**src/rtl/mux4_rr_sched.sv**
```systemverilog
// mux4_rr_sched: round-robin burst scheduler feeding the Select input of a registered 4:1 mux.
// Revision: 1.0
`default_nettype none

module mux4_rr_sched #(
  parameter int MAX_BURST = 8,
  parameter int bw_cnt    = 4
) (
  input  logic       Clock,
  input  logic       Reset,
  input  logic       Enable,
  input  logic [3:0] Req,
  output logic [1:0] Select,
  output logic [3:0] Grant,
  output logic       Busy,
  output logic       OutValid,
  output logic       BurstLast
);

  localparam logic [bw_cnt-1:0] C_MAX = bw_cnt'(MAX_BURST);
  localparam logic [bw_cnt-1:0] C_ONE = bw_cnt'(1);

  typedef enum logic {
    S_IDLE  = 1'b0,
    S_GRANT = 1'b1
  } state_t;

  state_t            state_q, state_d;
  logic [1:0]        ptr_q, ptr_d;
  logic [1:0]        sel_q, sel_d;
  logic [3:0]        grant_q, grant_d;
  logic [bw_cnt-1:0] cnt_q, cnt_d;
  logic              valid_q, valid_d;
  logic              last_q, last_d;

  logic              w_found_ptr, w_found_next;
  logic [1:0]        w_win_ptr, w_win_next;
  logic [1:0]        w_next_start;
  logic              w_continue;

  // Returns {found, index} of the first requester at or after start, wrapping mod 4.
  function automatic logic [2:0] rr_pick(input logic [3:0] req, input logic [1:0] start);
    logic [1:0] idx;
    logic [2:0] res;
    res = 3'b000;
    for (int i = 3; i >= 0; i--) begin
      idx = start + 2'(i);
      if (req[idx]) res = {1'b1, idx};
    end
    return res;
  endfunction

  assign w_next_start                = sel_q + 2'd1;
  assign {w_found_ptr, w_win_ptr}    = rr_pick(Req, ptr_q);
  assign {w_found_next, w_win_next}  = rr_pick(Req, w_next_start);
  assign w_continue                  = Req[sel_q] & Enable & (cnt_q < C_MAX);

  always_comb begin
    state_d = state_q;
    ptr_d   = ptr_q;
    sel_d   = sel_q;
    grant_d = grant_q;
    cnt_d   = cnt_q;
    last_d  = 1'b0;
    valid_d = |(grant_q & Req);

    case (state_q)
      S_IDLE: begin
        if (Enable && w_found_ptr) begin
          state_d = S_GRANT;
          sel_d   = w_win_ptr;
          grant_d = 4'b0001 << w_win_ptr;
          cnt_d   = C_ONE;
          last_d  = (C_ONE == C_MAX);
        end
      end
      S_GRANT: begin
        if (w_continue) begin
          cnt_d  = cnt_q + C_ONE;
          last_d = ((cnt_q + C_ONE) == C_MAX);
        end else begin
          ptr_d = w_next_start;
          // Searching from c+1 puts c last, so it only wins as the sole requester.
          if (Enable && w_found_next) begin
            sel_d   = w_win_next;
            grant_d = 4'b0001 << w_win_next;
            cnt_d   = C_ONE;
            last_d  = (C_ONE == C_MAX);
          end else begin
            state_d = S_IDLE;
            grant_d = 4'b0000;
            cnt_d   = '0;
          end
        end
      end
      default: begin
        state_d = S_IDLE;
        grant_d = 4'b0000;
        cnt_d   = '0;
      end
    endcase
  end

  always_ff @(posedge Clock or posedge Reset) begin
    if (Reset) begin
      state_q <= S_IDLE;
      ptr_q   <= 2'd0;
      sel_q   <= 2'd0;
      grant_q <= 4'b0000;
      cnt_q   <= '0;
      valid_q <= 1'b0;
      last_q  <= 1'b0;
    end else begin
      state_q <= state_d;
      ptr_q   <= ptr_d;
      sel_q   <= sel_d;
      grant_q <= grant_d;
      cnt_q   <= cnt_d;
      valid_q <= valid_d;
      last_q  <= last_d;
    end
  end

  assign Select    = sel_q;
  assign Grant     = grant_q;
  assign Busy      = (state_q == S_GRANT);
  assign OutValid  = valid_q;
  assign BurstLast = last_q;

endmodule

`default_nettype wire
```
**config.mk**
```make
export PLATFORM = ihp-sg13g2
export DESIGN_NAME = mux4_rr_sched
export DESIGN_NICKNAME = d
export VERILOG_FILES = /design/src/rtl/mux4_rr_sched.sv
export SDC_FILE = /design/constraint.sdc
export NUM_CORES = 1
export LEC_CHECK = 0
export BUFFER_PORTS_ARGS = -buffer_cell sg13g2_buf_2
export CAP_MARGIN = 30
export CORE_AREA = 20 20 83 86
export DETAILED_ROUTE_END_ITERATION = 8
export DIE_AREA = 0 0 103 106
export PLACE_DENSITY_LB_ADDON = 0.15
export SYNTH_ARGS = -nofsm -noshare
export SYNTH_HDL_FRONTEND = slang
export SYNTH_SLANG_ARGS = --single-unit
```
**constraint.sdc**
```tcl
create_clock -name Clock -period 1.6 [get_ports Clock]
set_input_delay 0.16 -clock Clock [delete_from_list [all_inputs] [get_ports Clock]]
set_output_delay 0.16 -clock Clock [all_outputs]
set_load 0.005 [all_outputs]
```
==> results.yml <==
cells_and_area:
  syn2layout_area_growth_pct: 11.1
  diodes: 0
  fillers: 238
  layout-drive-gt1-share_pct: 20.3
  final_nets: 136
routing:
  avgViaCountPerCell: 6.30
  vias: 806
  drc: 0
  wirelength_um: 2940
  drt_iter0_markers: 62
  first_pass_iters: 4
  avgRoutedWirePerCell_um: 22.9
  antenna_left: 0
worst_setup_path:
  cp-end-kind: "register"
  worstSetupPathType: "register to register"
  rr_startpoint: "Select[0]"
  critPathLaunch: "Select[0]"
  path_max_fanout: 8
  worst_setup_path_start_kind: "register"
  cp_data_arrival_time_ns: 1.23
  crit_required_ns: 1.66
sta:
  post-route-period-util_pct: 73.1
  setup_viol: 0
  worst_slew_pin_slew_ns: 0.217
  finalHoldViolCount: 0
  skew_ns: 0.00292
  rsz0062_at_grt: "no"
  fmax_mhz: 855
  slew_headroom_pct: 91.3
  drv_slew: 0
  drv_fanout: 0
  setup_tns_ns: 0
  fin_crit_ns: 1.17
die:
  dieArea_um2: 10900
  die_x_um: 103
  start_util_pct: 43.8
  coreArea_um2: 3770
  tap_cells: 0
  ioPinCount: 16
  rows: 16
  die_y_um: 106
place:
  hpwl_um: 2380
  portBuffers: 15
  gp_congestion: 0.494
global_routing:
  grt_pass1_vias: 818
  grt_overflow: 0
  antenna_found_initial: 0
  grt_use_total_pct: 4.17
  grt_max_degree: 9
  grt_first_pass_wirelength_um: 4840
clock_tree:
  cts_resized: 0
  hold_buffers: 0
  cts_buffers: 5
  path_clk_slew_ns: 0.04
  cts_tree: "built"
  clock_path_buffers: 2
  cts_setup_buffers: 0
  insertion_delay_ns: 0.18
  cts_root_buf: "buf_2"
  htreeDepth: 2
  cts_sinks: 15
synthesis:
  netlist.top_cell.by_area: "dfrbpq_1"
  syn_avg_cell_area_um2: 16.1
  synth_seq_cells: 15
  seq_area_frac_synth_pct: 44.4
  synth_flop_cell: "dfrbpq_1"
  syn_inst: 103
  synth_cell_types: 30
  syn-num-nets: 110
  synthTopCellsByArea: "dfrbpq_1 (44%), a21oi_1 (5.5%), nor2b_1 (5.5%), a22oi_1 (5.2%), nor2_1 (4.8%)"
  netlist_area_um2: 1650
  yosysTopAreaCellShare_pct: 44.4
  synth_common_cells: "dfrbpq_1 (15), nor2_1 (11), a21oi_1 (10), nor2b_1 (10), a22oi_1 (8)"
  yosysMostFrequentCell: "dfrbpq_1"
  yosys_warnings: 1
power:
  p_leak_nw: 127
  power_density_nw_per_um2: 632
  finalPower_w: 0.00116
  ir_drop_mv: 3.19
worst_hold_path:
  hold_path.class: "primary input to register"
  min_from: "Enable"
job:
  cap_violations: 0
run_status:
  status: "completed"
[per-stage QoR]
| stage | util, % | setup slack, ns | std cells | area, um^2 | hold WS, ns |
|---|---|---|---|---|---|
| floorplan | - | 0.609 | 103 | 1650 | 0.265 |
| global route | 48.7 | 0.320 | 128 | 1840 | 0.166 |
| global placement | 47.4 | 0.405 | 122 | 1790 | 0.301 |
| CTS | 48.7 | 0.418 | 128 | 1840 | 0.172 |
| detailed placement | 47.4 | 0.389 | 122 | 1790 | 0.307 |
| finish | 48.7 | 0.430 | 128 | 1840 | 0.179 |
[sequential cells by signal, summed over array words and instances (netlist names)]
register,flops
BurstLast,1
Busy,1
Grant,4
OutValid,1
Select,2
cnt_q,4
ptr_q,2
[cell type report]
| cell class | instances | area (um^2) | area share, % |
|---|---|---|---|
| clock buffers | 5 | 45.4 | 2.47 |
| clock inverters | 1 | 5.44 | 0.296 |
| inverters | 6 | 32.7 | 1.78 |
| multi-input cells | 80 | 840 | 45.7 |
| flip-flops and latches | 15 | 735 | 40.0 |
| repair buffers | 21 | 180 | 9.77 |
[routing by layer]
layer,up-vias,global-route usage (%),wire length (um)
Metal3,18,6.52,1320
Metal4,0,0.230,101
Metal1,425,-,-
Metal5,-,0,0
Metal2,363,10.6,1520
[cell families after synthesis]
kind of cell,after synthesis,synth area share (%)
AND/OR/NAND/NOR,46,26.6
AO/OA/AOI/OAI,29,18.1
flip-flops,15,44.4
buffers and inverters,8,4.83
XOR/XNOR,3,2.63
multiplexers,2,3.40
[cell usage in the layout (no fill, tap or decap), drive strengths merged]
master	n
buf	26
dfrbpq	15
nor2	12
a21oi	11
nor2b	10
a22oi	8
inv	7
o21ai	6
nand3	3
and2	3
a21o	3
nand2	3
nand2b	3
and3	3
nor3	3
or3	2
xor2	2
or4	1
mux4	1
a221oi	1
or2	1
and4	1
mux2	1
xnor2	1
nand3b	1
[critical path: stages, from the launching register on]
cell and delay, ns:
dfrbpq_1 0.28, mux4_1 0.28, and3_2 0.12, nor2_2 0.07, buf_1 0.15, nor2_1 0.06
a21oi_1 0.08
[power breakdown]
part,switching (W),internal (W)
combinational,0.000153,0.000162
sequential,0.0000678,0.000634
clock,0.0000798,0.0000634
[path summary, 6_finish.rpt]
kind                            end  slack [ns]  depth (start not counted)
max                        Grant[3]        0.43                          6
min                            Busy        0.18                          2
max reg2reg                Grant[3]        0.43                          6
min reg2reg                cnt_q[3]        0.32                          1
max in group asynchronous      Busy        0.98                          3
min in group asynchronous  OutValid        0.33                          2
(Power assumes the default switching activity.)
